$ cat src/rtl/route_sequencer_pkg.sv
`default_nettype none
// ============================================================================
// Module      : route_sequencer_pkg
// Description : Shared definitions for the route sequencer slice: drive
//               command codes sent to the motor block, sequencer state
//               encodings (also exported on the debug state port) and the
//               index of the final leg of a mission.
// Revision    : 1.0 - initial release
// ============================================================================
package route_sequencer_pkg;

  // Drive command codes understood by the motor block.
  typedef enum logic [2:0] {
    DRIVE_Stop     = 3'd0,
    DRIVE_Straight = 3'd1,
    DRIVE_Left     = 3'd2,
    DRIVE_Right    = 3'd3,
    DRIVE_Reverse  = 3'd4
  } drive_e;

  // Sequencer states; the numeric values are visible on the debug port.
  typedef enum logic [2:0] {
    IDLE   = 3'd0,
    RUN    = 3'd1,
    GAP    = 3'd2,
    FINISH = 3'd3,
    FAULT  = 3'd4
  } state_e;

  // A mission is four legs, numbered 0..3.
  localparam logic [1:0] LAST_LEG = 2'd3;

endpackage : route_sequencer_pkg
`default_nettype wire

$ cat src/rtl/route_sequencer_route_table.sv
`default_nettype none
// ============================================================================
// Module      : route_table
// Description : Combinational route lookup. Maps the latched target position
//               and the current leg index to the drive command for that leg.
//               Only leg 1 depends on the target; the other legs are fixed.
// Ports       : target  in  2  target position (1..3 valid)
//               leg_idx in  2  leg index 0..3
//               route   out 3  drive command code
// Revision    : 1.0 - initial release
// ============================================================================
module route_table
  import route_sequencer_pkg::*;
(
  input  logic [1:0] target,
  input  logic [1:0] leg_idx,
  output logic [2:0] route
);

  always_comb begin
    route = DRIVE_Stop;
    case (leg_idx)
      2'd0: route = DRIVE_Straight;
      2'd1: begin
        case (target)
          2'd1:    route = DRIVE_Left;
          2'd2:    route = DRIVE_Straight;
          2'd3:    route = DRIVE_Right;
          // Target 0 is never latched; stop is the safe answer anyway.
          default: route = DRIVE_Stop;
        endcase
      end
      2'd2:    route = DRIVE_Straight;
      default: route = DRIVE_Reverse;
    endcase
  end

endmodule : route_table
`default_nettype wire

$ cat src/rtl/route_sequencer.sv
`default_nettype none
// ============================================================================
// Module      : route_sequencer
// Description : Mission sequencer for a four-leg drive route. A valid start
//               latches the target and walks legs 0..3, issuing one drive
//               command per leg and a one-cycle stop gap between legs. A
//               one-cycle done pulse closes the mission. abort (and the
//               optional leg timeout) force a sticky FAULT that is left only
//               by a new valid start.
//               All outputs are registered and change on the same edge as
//               the state: every output is derived from the next state.
// Optional    : ROUTE_SEQ_TIMEOUT_EN - adds a per-leg cycle counter; a leg
//               still active after TIMEOUT_CYCLES cycles goes to FAULT.
// Parameters  : TIMEOUT_CYCLES  max cycles one leg may stay in RUN
//               CNT_W           timeout counter width, 2^CNT_W > TIMEOUT_CYCLES
// Ports       : clk        in  1  system clock, rising edge
//               rst        in  1  synchronous active-high reset
//               start      in  1  mission request (IDLE / FAULT only)
//               target_pos in  2  target position, 1..3 valid
//               leg_done   in  1  pulse: current leg complete
//               abort      in  1  level: force FAULT from RUN / GAP
//               route_req  out 3  drive command to the motor block
//               pwm_go     out 1  motor enable
//               leg_idx    out 2  current leg 0..3
//               busy       out 1  high in RUN and GAP
//               done       out 1  one-cycle mission-complete pulse
//               error      out 1  sticky fault flag
//               state      out 3  state encoding for debug display
// Revision    : 1.0 - initial release
// ============================================================================
module route_sequencer
  import route_sequencer_pkg::*;
#(
  parameter int TIMEOUT_CYCLES = 200_000_000,
  parameter int CNT_W          = 28
) (
  input  logic       clk,
  input  logic       rst,
  input  logic       start,
  input  logic [1:0] target_pos,
  input  logic       leg_done,
  input  logic       abort,
  output logic [2:0] route_req,
  output logic       pwm_go,
  output logic [1:0] leg_idx,
  output logic       busy,
  output logic       done,
  output logic       error,
  output logic [2:0] state
);

  state_e     state_q,     state_d;
  logic [1:0] target_q,    target_d;
  logic [1:0] leg_idx_q,   leg_idx_d;
  logic [2:0] route_req_q, route_req_d;
  logic       pwm_go_q,    pwm_go_d;
  logic       busy_q,      busy_d;
  logic       done_q,      done_d;
  logic       error_q,     error_d;

  logic [2:0] route_nxt;
  logic       timeout_hit;

  // Looked up with the next-state target/leg so the registered route_req
  // lines up with the state it belongs to.
  route_table u_route_table (
    .target  (target_d),
    .leg_idx (leg_idx_d),
    .route   (route_nxt)
  );

`ifdef ROUTE_SEQ_TIMEOUT_EN
  localparam logic [CNT_W-1:0] TMO_LAST = CNT_W'(TIMEOUT_CYCLES - 1);

  logic [CNT_W-1:0] tmo_cnt_q, tmo_cnt_d;

  assign timeout_hit = (tmo_cnt_q == TMO_LAST);

  // Counts consecutive cycles of one leg; any transition into RUN (from
  // IDLE, GAP or FAULT) starts again from zero.
  always_comb begin
    tmo_cnt_d = '0;
    if ((state_q == RUN) && (state_d == RUN)) begin
      tmo_cnt_d = tmo_cnt_q + 1'b1;
    end
  end

  always_ff @(posedge clk) begin
    if (rst) begin
      tmo_cnt_q <= '0;
    end else begin
      tmo_cnt_q <= tmo_cnt_d;
    end
  end
`else
  // Without the timeout a leg waits indefinitely for leg_done or abort.
  assign timeout_hit = 1'b0;

  logic unused_cfg;
  assign unused_cfg = ^{TIMEOUT_CYCLES[0], CNT_W[0]};
`endif

  // Next-state and next-output logic.
  always_comb begin
    state_d   = state_q;
    target_d  = target_q;
    leg_idx_d = leg_idx_q;
    error_d   = error_q;

    case (state_q)
      IDLE, FAULT: begin
        if (start) begin
          if (target_pos != 2'd0) begin
            target_d  = target_pos;
            leg_idx_d = 2'd0;
            error_d   = 1'b0;
            state_d   = RUN;
          end else begin
            error_d = 1'b1;
          end
        end
      end
      RUN: begin
        // abort outranks a leg_done arriving in the same cycle, and
        // leg_done outranks a timeout expiring in the same cycle.
        if (abort) begin
          state_d = FAULT;
        end else if (leg_done) begin
          if (leg_idx_q == LAST_LEG) begin
            state_d = FINISH;
          end else begin
            leg_idx_d = leg_idx_q + 2'd1;
            state_d   = GAP;
          end
        end else if (timeout_hit) begin
          state_d = FAULT;
        end
      end
      GAP: begin
        state_d = abort ? FAULT : RUN;
      end
      FINISH: begin
        state_d = IDLE;
      end
      default: begin
        state_d = IDLE;
      end
    endcase

    if (state_d == FAULT) begin
      error_d = 1'b1;
    end

    pwm_go_d    = (state_d == RUN);
    busy_d      = (state_d == RUN) || (state_d == GAP);
    done_d      = (state_d == FINISH);
    route_req_d = (state_d == RUN) ? route_nxt : DRIVE_Stop;
  end

  always_ff @(posedge clk) begin
    if (rst) begin
      state_q     <= IDLE;
      target_q    <= 2'd0;
      leg_idx_q   <= 2'd0;
      route_req_q <= DRIVE_Stop;
      pwm_go_q    <= 1'b0;
      busy_q      <= 1'b0;
      done_q      <= 1'b0;
      error_q     <= 1'b0;
    end else begin
      state_q     <= state_d;
      target_q    <= target_d;
      leg_idx_q   <= leg_idx_d;
      route_req_q <= route_req_d;
      pwm_go_q    <= pwm_go_d;
      busy_q      <= busy_d;
      done_q      <= done_d;
      error_q     <= error_d;
    end
  end

  assign route_req = route_req_q;
  assign pwm_go    = pwm_go_q;
  assign leg_idx   = leg_idx_q;
  assign busy      = busy_q;
  assign done      = done_q;
  assign error     = error_q;
  assign state     = state_q;

endmodule : route_sequencer
`default_nettype wire

$ cat config.mk
export PLATFORM = asap7
export DESIGN_NAME = route_sequencer
export DESIGN_NICKNAME = d
export VERILOG_FILES = /design/src/rtl/route_sequencer_pkg.sv /design/src/rtl/route_sequencer_route_table.sv /design/src/rtl/route_sequencer.sv
export SDC_FILE = /design/constraint.sdc
export NUM_CORES = 1
export LEC_CHECK = 0
export BUFFER_PORTS_ARGS = -buffer_cell BUFx3_ASAP7_75t_R
export CORE_AREA = 1 1 5.3 5.5
export CORNER = WC
export CTS_CLUSTER_SIZE = 25
export DETAILED_ROUTE_END_ITERATION = 8
export DIE_AREA = 0 0 6.3 6.5
export HOLD_SLACK_MARGIN = 3.0
export PLACE_DENSITY_LB_ADDON = 0.25
export SYNTH_ARGS = -nofsm -noshare
export SYNTH_HDL_FRONTEND = slang
export SYNTH_SLANG_ARGS = --single-unit
$ cat constraint.sdc
# times in ps, capacitances in fF
create_clock -name clk -period 590 [get_ports clk]
set_input_delay 118 -clock clk [delete_from_list [all_inputs] [get_ports clk]]
set_output_delay 118 -clock clk [all_outputs]
set_load 10 [all_outputs]
==> impl_metrics.env, run 1 <==
export IMPL_p_sw_share_pct=28.2
export IMPL_yosysMostFrequentCell="INVx1"
export IMPL_ys_seq_elements=14
export IMPL_skew_ps=4.91
export IMPL_synth_seq_area_share_pct=43.0
export IMPL_hold_viol_final=0
export IMPL_cts_tree="built"
export IMPL_syn_area_um2=9.49
export IMPL_die_h_um=6.50
export IMPL_synth_top_area_share_pct=43.0
export IMPL_placed_cells=121
export IMPL_fillerInstances=107
export IMPL_rsz0062_at_grt="false"
export IMPL_dr_wl_m3_um=69
export IMPL_setup_viol=0
export IMPL_synthCells=73
export IMPL_pwr_share_clk_pct=28.7
export IMPL_maxSlewViolCount=0
export IMPL_post_drt_wl_per_cell_um=1.18
export IMPL_crit_required_ps=472
export IMPL_avgSynthCellArea_um2=0.130
export IMPL_dieArea_um2=41.0
export IMPL_dpl_hpwl_um=124
export IMPL_gp_congestion=0.473
export IMPL_maxSlewHeadroom_pct=67.3
export IMPL_grt_pass1_wl_um=269
export IMPL_htree_levels=1
export IMPL_p_comb_share_pct=20.2
export IMPL_crit_type="flop to output pin"
export IMPL_leakage_uw=0.167
export IMPL_drt_m2_wl_um=58
export IMPL_seqPwrFrac_pct=51.1
export IMPL_fin_crit_sh_pct=66.1
export IMPL_maxCapViolations=0
export IMPL_firstDrtPassIters=2
export IMPL_diodes=0
export IMPL_synth_largest_area_cell="DFFHQNx1"
export IMPL_synth_ff_type="DFFHQNx1"
export IMPL_grt_usage_pct=5.10
export IMPL_synthTopCellsByArea="DFFHQNx1, OA21x2, INVx1"
export IMPL_portBuffers=18
export IMPL_area_growth_syn_to_layout_pct=27.2
export IMPL_grt_max_degree=9
export IMPL_async_flop_share_pct=0
export IMPL_cts_sinks=14
export IMPL_die_w_um=6.30
export IMPL_arrival_ps=272
export IMPL_multiInputGateArea_um2=4.21
export IMPL_cts_resized_gates=0
export IMPL_fin_tns_setup_ps=0
export IMPL_p_sw_uw=13.2
export IMPL_ys_top_cells_by_count="INVx1, DFFHQNx1, OA21x2, AND2x2"
export IMPL_cp_max_fo=7
export IMPL_ctsHoldBuffers=0
export IMPL_p_per_area_nw_per_um2=3870
export IMPL_grt_pass1_vias=653
export IMPL_clk_latency_ps=62
export IMPL_synth_cell_types=24
export IMPL_io_pins=19
export IMPL_num_vias=659
export IMPL_clkTransAtPathRegs_ps=39
export IMPL_postCtsSetupBuffers=0
export IMPL_initial_core_util_pct=51.5
export IMPL_routed_wirelength_um=148
export IMPL_end_kind="output pin"
export IMPL_min_path_type="primary input to flop"
export IMPL_gr_total_overflow=0
export IMPL_rows=16
export IMPL_power_internal_uw=33.4
export IMPL_min_period_ps=390
export IMPL_core_um2=18.4
export IMPL_wl_m4_um=12
export IMPL_clock_path_buffers=2
export IMPL_drive_gt1_share_pct=51.6
export IMPL_register_area_um2=4.08
export IMPL_clock_fmax_mhz=2560
export IMPL_syn_nets=80
export IMPL_worstMarginPinSlew_ps=105
export IMPL_avgViaCountPerCell=5.27
export IMPL_worst_setup_path_start_kind="flop"
export IMPL_dr_first_iter_drc_count=4
export IMPL_nets=101
export IMPL_status="finished clean"
export IMPL_drc=0
export IMPL_cts_buffers=3
export IMPL_fin_cells=125
export IMPL_antenna_left=0
export IMPL_cts_root_buf="BUFx2"
export IMPL_ys_warn_count=1
export IMPL_ir_drop_mv=1.36
## logic make-up (layout without fill, tap and decap cells)
family,Yosys count,count (layout),synth area share [%]
xor+xnor,1,1,1.84
buf+inv,21,41,12.6
compound gates,16,16,17.8
simple gates,21,21,24.7
flops,14,14,43.0
## cell usage in the layout, fill, tap and decap left out, drive strengths merged
cell type  synthesis  routed
BUF                2      22
INV               19      19
DFFHQN            14      14
OA21               9       9
AND2               6       6
AND3               4       4
NOR2               3       3
AO21               3       3
AND5               3       3
OAI21              2       2
OR3                2       2
AO33               1       1
XOR2               1       1
OR5                1       1
OA211              1       1
AND4               1       1
NAND2              1       1
## flip-flops by register name, summed over array words and instances (netlist names)
register / cells
error: 1
busy: 1
pwm_go: 1
done: 1
state: 3
target_q: 2
route_req: 3
leg_idx: 2
## power groups by stage
stage                     sequential, µW  clock [µW]  combinational [µW]
after global placement              24.7           0                9.43
after detailed placement            24.8           0                9.47
final                               23.9        13.4                9.44
after CTS                           23.9        13.7                9.49
after floorplan                     24.7           0                7.36
after global routing                23.9        14.5                9.84
## per-stage QoR
step           instance area, µm²  util (%)  setup slack [ps]  hold WS (ps)  total power (µW)
2_1_floorplan                9.49         -               177          99.7              32.0
3_3_place_gp                 11.7      63.7               206           103              34.2
3_5_place_dp                 11.7      63.7               206           104              34.2
4_1_cts                      12.1      65.5               201          78.7              47.1
5_1_grt                      12.1      65.5               189          78.7              48.2
6_report                     12.1      65.5               200          80.2              46.7
## path summary, 6_finish.rpt
check / from / to / slack, ps / cells after the start
min reg2reg: target_q[0]$_SDFF_PP0_ / target_q[0]$_SDFF_PP0_ / 102 / 2
min: rst / leg_idx[1]$_SDFF_PP0_ / 80 / 3
max reg2reg: state[1]$_SDFF_PP0_ / route_req[2]$_SDFF_PP0_ / 212 / 5
max: state[0]$_SDFF_PP0_ / state[0] / 200 / 2
## metal layers
| layer | part of all wire, % | track usage, % | vias to the layer above |
|---|---|---|---|
| M3 | 47 | 9.56 | 33 |
| M4 | 8.1 | 2.30 | 13 |
| M6 | 0 | 0 | 0 |
| M5 | 5.4 | 2.64 | 0 |
| M7 | 0 | 0 | - |
| M2 | 39 | 10.6 | 338 |
| M1 | - | - | 275 |
## worst max-delay path, stage by stage (launching register included)
cell	delay [ps]
DFFHQNx1	122
INVx1	33
BUFx3	53
## cell type report
| class | count | area share, % |
|---|---|---|
| Inverter | 19 | 7.73 |
| Multi-Input combinational cell | 38 | 34.9 |
| Sequential cell | 14 | 33.8 |
| Tap cell | 32 | 7.73 |
| Timing Repair Buffer | 18 | 13.0 |
| Clock buffer | 4 | 2.78 |
Power figures use the tool's default switching activity.
==> run 2, diff against run 1 <==
--- a/config.mk
+++ b/config.mk
@@ -6,11 +6,11 @@
 export NUM_CORES = 1
 export LEC_CHECK = 0
 export BUFFER_PORTS_ARGS = -buffer_cell BUFx3_ASAP7_75t_R
-export CORE_AREA = 1 1 5.3 5.5
+export CORE_AREA = 1 1 5.7 5.9
 export CORNER = WC
 export CTS_CLUSTER_SIZE = 25
 export DETAILED_ROUTE_END_ITERATION = 8
-export DIE_AREA = 0 0 6.3 6.5
+export DIE_AREA = 0 0 6.7 6.9
 export HOLD_SLACK_MARGIN = 3.0
 export PLACE_DENSITY_LB_ADDON = 0.25
 export SYNTH_ARGS = -nofsm -noshare
==> constraint.sdc (replaced) <==
# times in ps, capacitances in fF
create_clock -name clk -period 345 [get_ports clk]
set_input_delay 69 -clock clk [delete_from_list [all_inputs] [get_ports clk]]
set_output_delay 69 -clock clk [all_outputs]
set_load 10 [all_outputs]
==> run 2 against run 1 <==
The run now ends with negative setup slack unresolved. Design area is 11% higher. Power is 77% higher. Clock power is 72% higher. Sequential power is 69% higher. Core utilization is 2.6 points lower. Critical path type is now flop to flop.
==> impl_metrics.env, run 2 (same netlist as run 1, synthesis figures left out) <==
export IMPL_status="complete, but fails checks"
export IMPL_violations="negative setup slack"
export IMPL_crit_cells=6
export IMPL_leakage_uw=0.199
export IMPL_arrival_ps=405
export IMPL_grt_max_degree=9
export IMPL_fin_cells=140
export IMPL_hold_viol_final=0
export IMPL_worstMarginPinSlew_ps=93.8
export IMPL_dpl_cell_area_um2=12.8
export IMPL_ctsHoldBuffers=0
export IMPL_setup_viol=4
export IMPL_min_period_ps=356
export IMPL_holdWs_ps=31.5
export IMPL_diodes=0
export IMPL_routed_wirelength_um=176
export IMPL_clock_path_buffers=2
export IMPL_maxSlewViolCount=0
export IMPL_register_area_um2=4.08
export IMPL_dp_slack_ps=-15.8
export IMPL_dr_wl_m3_um=89
export IMPL_grt_pass1_wl_um=290
export IMPL_worst_setup_path_start_kind="flop"
export IMPL_cp_max_fo=5
export IMPL_end_kind="flop"
export IMPL_crit_buf_inv=1
export IMPL_min_path_type="primary input to flop"
export IMPL_area_growth_syn_to_layout_pct=41.3
export IMPL_fin_ws_ps=-10.9
export IMPL_multiInputGateArea_um2=4.27
export IMPL_drive_gt1_share_pct=58.5
export IMPL_gr_total_overflow=0
export IMPL_clk_latency_ps=63
export IMPL_post_drt_wl_per_cell_um=1.26
export IMPL_crit_family="flip-flops"
export IMPL_p_per_area_nw_per_um2=6180
export IMPL_fin_area_um2=13.4
export IMPL_crit_type="flop to flop"
export IMPL_hold_path_depth=3
export IMPL_crit_required_ps=394
export IMPL_portBuffers=18
export IMPL_skew_ps=4.78
export IMPL_drt_m2_wl_um=59
export IMPL_dr_first_iter_drc_count=5
export IMPL_avgViaCountPerCell=5.19
export IMPL_critPathSlowestCell="DFFHQNx1"
export IMPL_grt_usage_pct=5.08
export IMPL_initial_core_util_pct=44.5
export IMPL_fin_crit_sh_pct=103
export IMPL_drc=0
export IMPL_cts_sinks=14
export IMPL_dpl_hpwl_um=145
export IMPL_htree_levels=1
export IMPL_reg2reg_depth=6
export IMPL_antenna_left=0
export IMPL_die_w_um=6.70
export IMPL_wl_m4_um=18
export IMPL_rows=17
export IMPL_maxSlewHeadroom_pct=70.7
export IMPL_dieArea_um2=46.2
export IMPL_crit_top_cell="OA21x2"
export IMPL_highest_layer="M5"
export IMPL_worstPathCellList="XOR2x1, AND3x1, OA21x2, OA21x2, BUFx3, AND2x4"
export IMPL_io_pins=19
export IMPL_nets=114
export IMPL_placed_cells=135
export IMPL_core_um2=21.3
export IMPL_firstDrtPassIters=2
export IMPL_fillerInstances=123
export IMPL_mostFrequentLayoutCell="BUFx3"
export IMPL_final_util_pct=62.9
export IMPL_clock_fmax_mhz=2810
export IMPL_clkTransAtPathRegs_ps=40
export IMPL_ir_drop_mv=2.52
export IMPL_maxCapViolations=0
export IMPL_cts_buffers=3
export IMPL_grt_pass1_vias=702
export IMPL_die_h_um=6.90
export IMPL_cts_root_buf="BUFx2"
export IMPL_rsz0062_at_grt="true"
export IMPL_cts_tree="built"
export IMPL_slowest_delay_ps=119
export IMPL_num_vias=726
export IMPL_gp_congestion=0.478
export IMPL_mostFrequentLayoutCells="BUFx3, INVx1, DFFHQNx1"
[run 2: worst paths after layout]
path,slack (ps),from,endpoint
worst max-delay path,-11,state[1]$_SDFF_PP0_,done$_SDFF_PP0_
worst min register to register,105,target_q[0]$_SDFF_PP0_,target_q[0]$_SDFF_PP0_
worst min-delay path,32,rst,leg_idx[1]$_SDFF_PP0_
worst max register to register,-11,state[1]$_SDFF_PP0_,done$_SDFF_PP0_
[run 2: tightest hold or removal path: stages]
cell	delay (ps)
BUFx3	20
OR3x1	22
INVx1	10
[run 2: final cells by class]
class	count	area share (%)
clock buffer	4	2.50
tap	34	7.39
multi-input combinational	38	31.8
timing repair buffer	31	20.7
inverter	19	7.17
sequential	14	30.4
[run 2: metal layers]
layer | vias to the layer above | global-route usage [%]
M5 | 0 | 2.80
M1 | 302 | -
M3 | 41 | 10.4
M6 | 0 | 0
M2 | 368 | 9.01
M7 | - | 0
M4 | 15 | 2.64
[run 2: timing repair]
action                     4_1_cts  5_1_grt
pin swaps                        5        3
setup buffers                    1        1
setup endpoints to repair        8        8
resized for setup                4        0
[run 2: power by group]
part | switching [µW] | internal [µW]
logic | 10.7 | 8.49
clock network | 12.1 | 11.0
registers | 0.785 | 39.7
total | 23.5 | 59.2
[run 2: through the flow]
step	TNS [ps]	total power [µW]
CTS	-37.7	83.2
floorplan	-202	54.9
detailed placement	-72.2	60.5
global placement	-60.8	60.3
finish	-33.6	82.9
global route	-95.6	85.2
==> run 3, diff against run 2 <==
--- a/config.mk
+++ b/config.mk
@@ -6,13 +6,17 @@
 export NUM_CORES = 1
 export LEC_CHECK = 0
 export BUFFER_PORTS_ARGS = -buffer_cell BUFx3_ASAP7_75t_R
-export CORE_AREA = 1 1 5.7 5.9
+export CELL_PAD_IN_SITES_DETAIL_PLACEMENT = 0
+export CELL_PAD_IN_SITES_GLOBAL_PLACEMENT = 2
+export CORE_AREA = 1 1 6.9 7.1
 export CORNER = WC
+export CTS_CLUSTER_DIAMETER = 5
 export CTS_CLUSTER_SIZE = 25
 export DETAILED_ROUTE_END_ITERATION = 8
-export DIE_AREA = 0 0 6.7 6.9
+export DIE_AREA = 0 0 7.9 8.1
 export HOLD_SLACK_MARGIN = 3.0
 export PLACE_DENSITY_LB_ADDON = 0.25
+export RECOVER_POWER = 50
 export SYNTH_ARGS = -nofsm -noshare
 export SYNTH_HDL_FRONTEND = slang
 export SYNTH_SLANG_ARGS = --single-unit
==> run 3 against run 2 <==
The run still ends with negative setup slack unresolved. Maximum frequency increased by 2.0%. Flip-flop and latch count unchanged. Power decreased by 5.4%. Core utilization decreased by 23 points. First-iteration DRC count decreased by 100%. Hold slack improved by 1.5 ps. Largest power group unchanged.
==> impl_metrics.env, run 3 (same netlist as run 1, synthesis figures left out) <==
export IMPL_worstHoldStart="rst"
export IMPL_min_path_type="primary input to flop"
export IMPL_rrSetupSlack_ps=-4
export IMPL_grt_max_degree=8
export IMPL_grt_pass1_vias=693
export IMPL_end_kind="flop"
export IMPL_dr_first_iter_drc_count=0
export IMPL_area_growth_syn_to_layout_pct=45.2
export IMPL_fillerInstances=185
export IMPL_maxCapViolations=0
export IMPL_cts_tree="built"
export IMPL_drive_gt1_share_pct=58.7
export IMPL_violations="negative setup slack"
export IMPL_avgViaCountPerCell=4.84
export IMPL_gp_congestion=0.477
export IMPL_htree_levels=1
export IMPL_num_vias=741
export IMPL_crit_end="leg_idx[0]$_SDFF_PP0_"
export IMPL_rows=22
export IMPL_firstDrtPassIters=1
export IMPL_routed_wirelength_um=184
export IMPL_cts_buffers=3
export IMPL_setup_viol=3
export IMPL_post_drt_wl_per_cell_um=1.20
export IMPL_status="complete, but fails checks"
export IMPL_register_area_um2=4.08
export IMPL_rsz0062_at_grt="true"
export IMPL_diodes=0
export IMPL_portBuffers=18
export IMPL_holdWs_ps=33.0
export IMPL_dpl_hpwl_um=148
export IMPL_ir_drop_mv=2.70
export IMPL_reg2reg_depth=7
export IMPL_placed_cells=146
export IMPL_clock_path_buffers=2
export IMPL_cp_startpoint="state[0]$_SDFF_PP0_"
export IMPL_grt_pass1_wl_um=294
export IMPL_arrival_ps=392
export IMPL_dp_slack_ps=-21.1
export IMPL_multiInputGateArea_um2=4.27
export IMPL_crit_type="flop to flop"
export IMPL_cp_max_fo=6
export IMPL_mostFrequentLayoutCell="BUFx2"
export IMPL_leakage_uw=0.198
export IMPL_clock_fmax_mhz=2870
export IMPL_worst_setup_path_start_kind="flop"
export IMPL_worstReg2RegEnd="leg_idx[0]$_SDFF_PP0_"
export IMPL_die_w_um=7.90
export IMPL_crit_required_ps=388
export IMPL_antenna_left=0
export IMPL_skew_ps=3.85
export IMPL_core_um2=34.6
export IMPL_gr_total_overflow=0
export IMPL_cts_root_buf="BUFx2"
export IMPL_fin_crit_sh_pct=101
export IMPL_worstMarginPinSlew_ps=81.0
export IMPL_io_pins=19
export IMPL_fin_cells=153
export IMPL_r2r_start="state[0]$_SDFF_PP0_"
export IMPL_final_util_pct=39.8
export IMPL_mostFrequentLayoutCells="BUFx2, INVx1, DFFHQNx1, BUFx3, OA21x2"
export IMPL_maxSlewViolCount=0
export IMPL_ctsHoldBuffers=0
export IMPL_initial_core_util_pct=27.4
export IMPL_min_period_ps=349
export IMPL_cts_sinks=14
export IMPL_clk_latency_ps=61
export IMPL_p_per_area_nw_per_um2=5690
export IMPL_nets=118
export IMPL_maxSlewHeadroom_pct=74.7
export IMPL_drc=0
export IMPL_fin_ws_ps=-4.02
export IMPL_clkTransAtPathRegs_ps=38
export IMPL_hold_viol_final=0
export IMPL_grt_usage_pct=3.77
export IMPL_die_h_um=8.10
export IMPL_dieArea_um2=64.0
[run 3: cell count changes in the layout (fill, tap and decap cells not counted)]
cell	previous run	this run
BUFx3	20	14
INVx2	2	1
BUFx2	11	21
BUFx4f	1	0
INVx1	14	15
[run 3: what timing repair did]
item / 4_1_cts / 5_1_grt
setup buffers: 3 / 1
pin swaps: 5 / 2
setup endpoints to repair: 6 / 6
gates resized for setup: 1 / 2
[run 3: area by class of cell]
type,instances,share of cell area [%]
timing repair buffer,35,21.6
inverter,19,6.88
multi-input combinational,38,31.0
sequential,14,29.6
tap,44,9.31
clock buffer,3,1.59
[run 3: per-stage QoR]
stage          instance area [µm²]  total power, µW  TNS, ps
3_5_place_dp                  13.2             60.3    -76.2
4_1_cts                       13.7             78.9    -9.29
3_3_place_gp                  13.2             60.3    -53.5
2_1_floorplan                 9.61             54.9     -202
6_report                      13.8             78.5    -7.67
5_1_grt                       13.8             81.1    -46.8
[run 3: worst max-delay path: stages, from the launching register on]
cell and delay, ps:
DFFHQNx1 92, BUFx6f 39, AND3x2 33, OA21x2 33, BUFx3 34, OA21x2 39, OR3x1 46, INVx1 15
[run 3: per-layer routing]
metal  vias up  part of all wire, %  global-route usage [%]  wire length, µm
M1         309                    -                       -                -
M2         377                   39                    7.37               71
M3          42                   48                    7.46               88
M4          13                  8.7                    1.95               16
M5           0                  3.8                    1.71                7
M6           0                    0                       0                0
M7           -                    0                       0                0
[run 3: worst min path at each step]
stage,endpoint,slack [ps],cells after the start
final,leg_idx[1]$_SDFF_PP0_,33,3
after global routing,leg_idx[0]$_SDFF_PP0_,30,3
after CTS,leg_idx[1]$_SDFF_PP0_,32,3
after detailed placement,target_q[0]$_SDFF_PP0_,105,2
after global placement,target_q[0]$_SDFF_PP0_,105,2
after floorplan,leg_idx[0]$_SDFF_PP0_,79,2
[run 3: report_power, final]
part / switching [µW] / internal, µW / leakage [µW]
Clock: 11.6 / 7.01 / 0.00283
Sequential: 0.689 / 39.7 / 0.0370
Combinational: 10.7 / 8.51 / 0.158
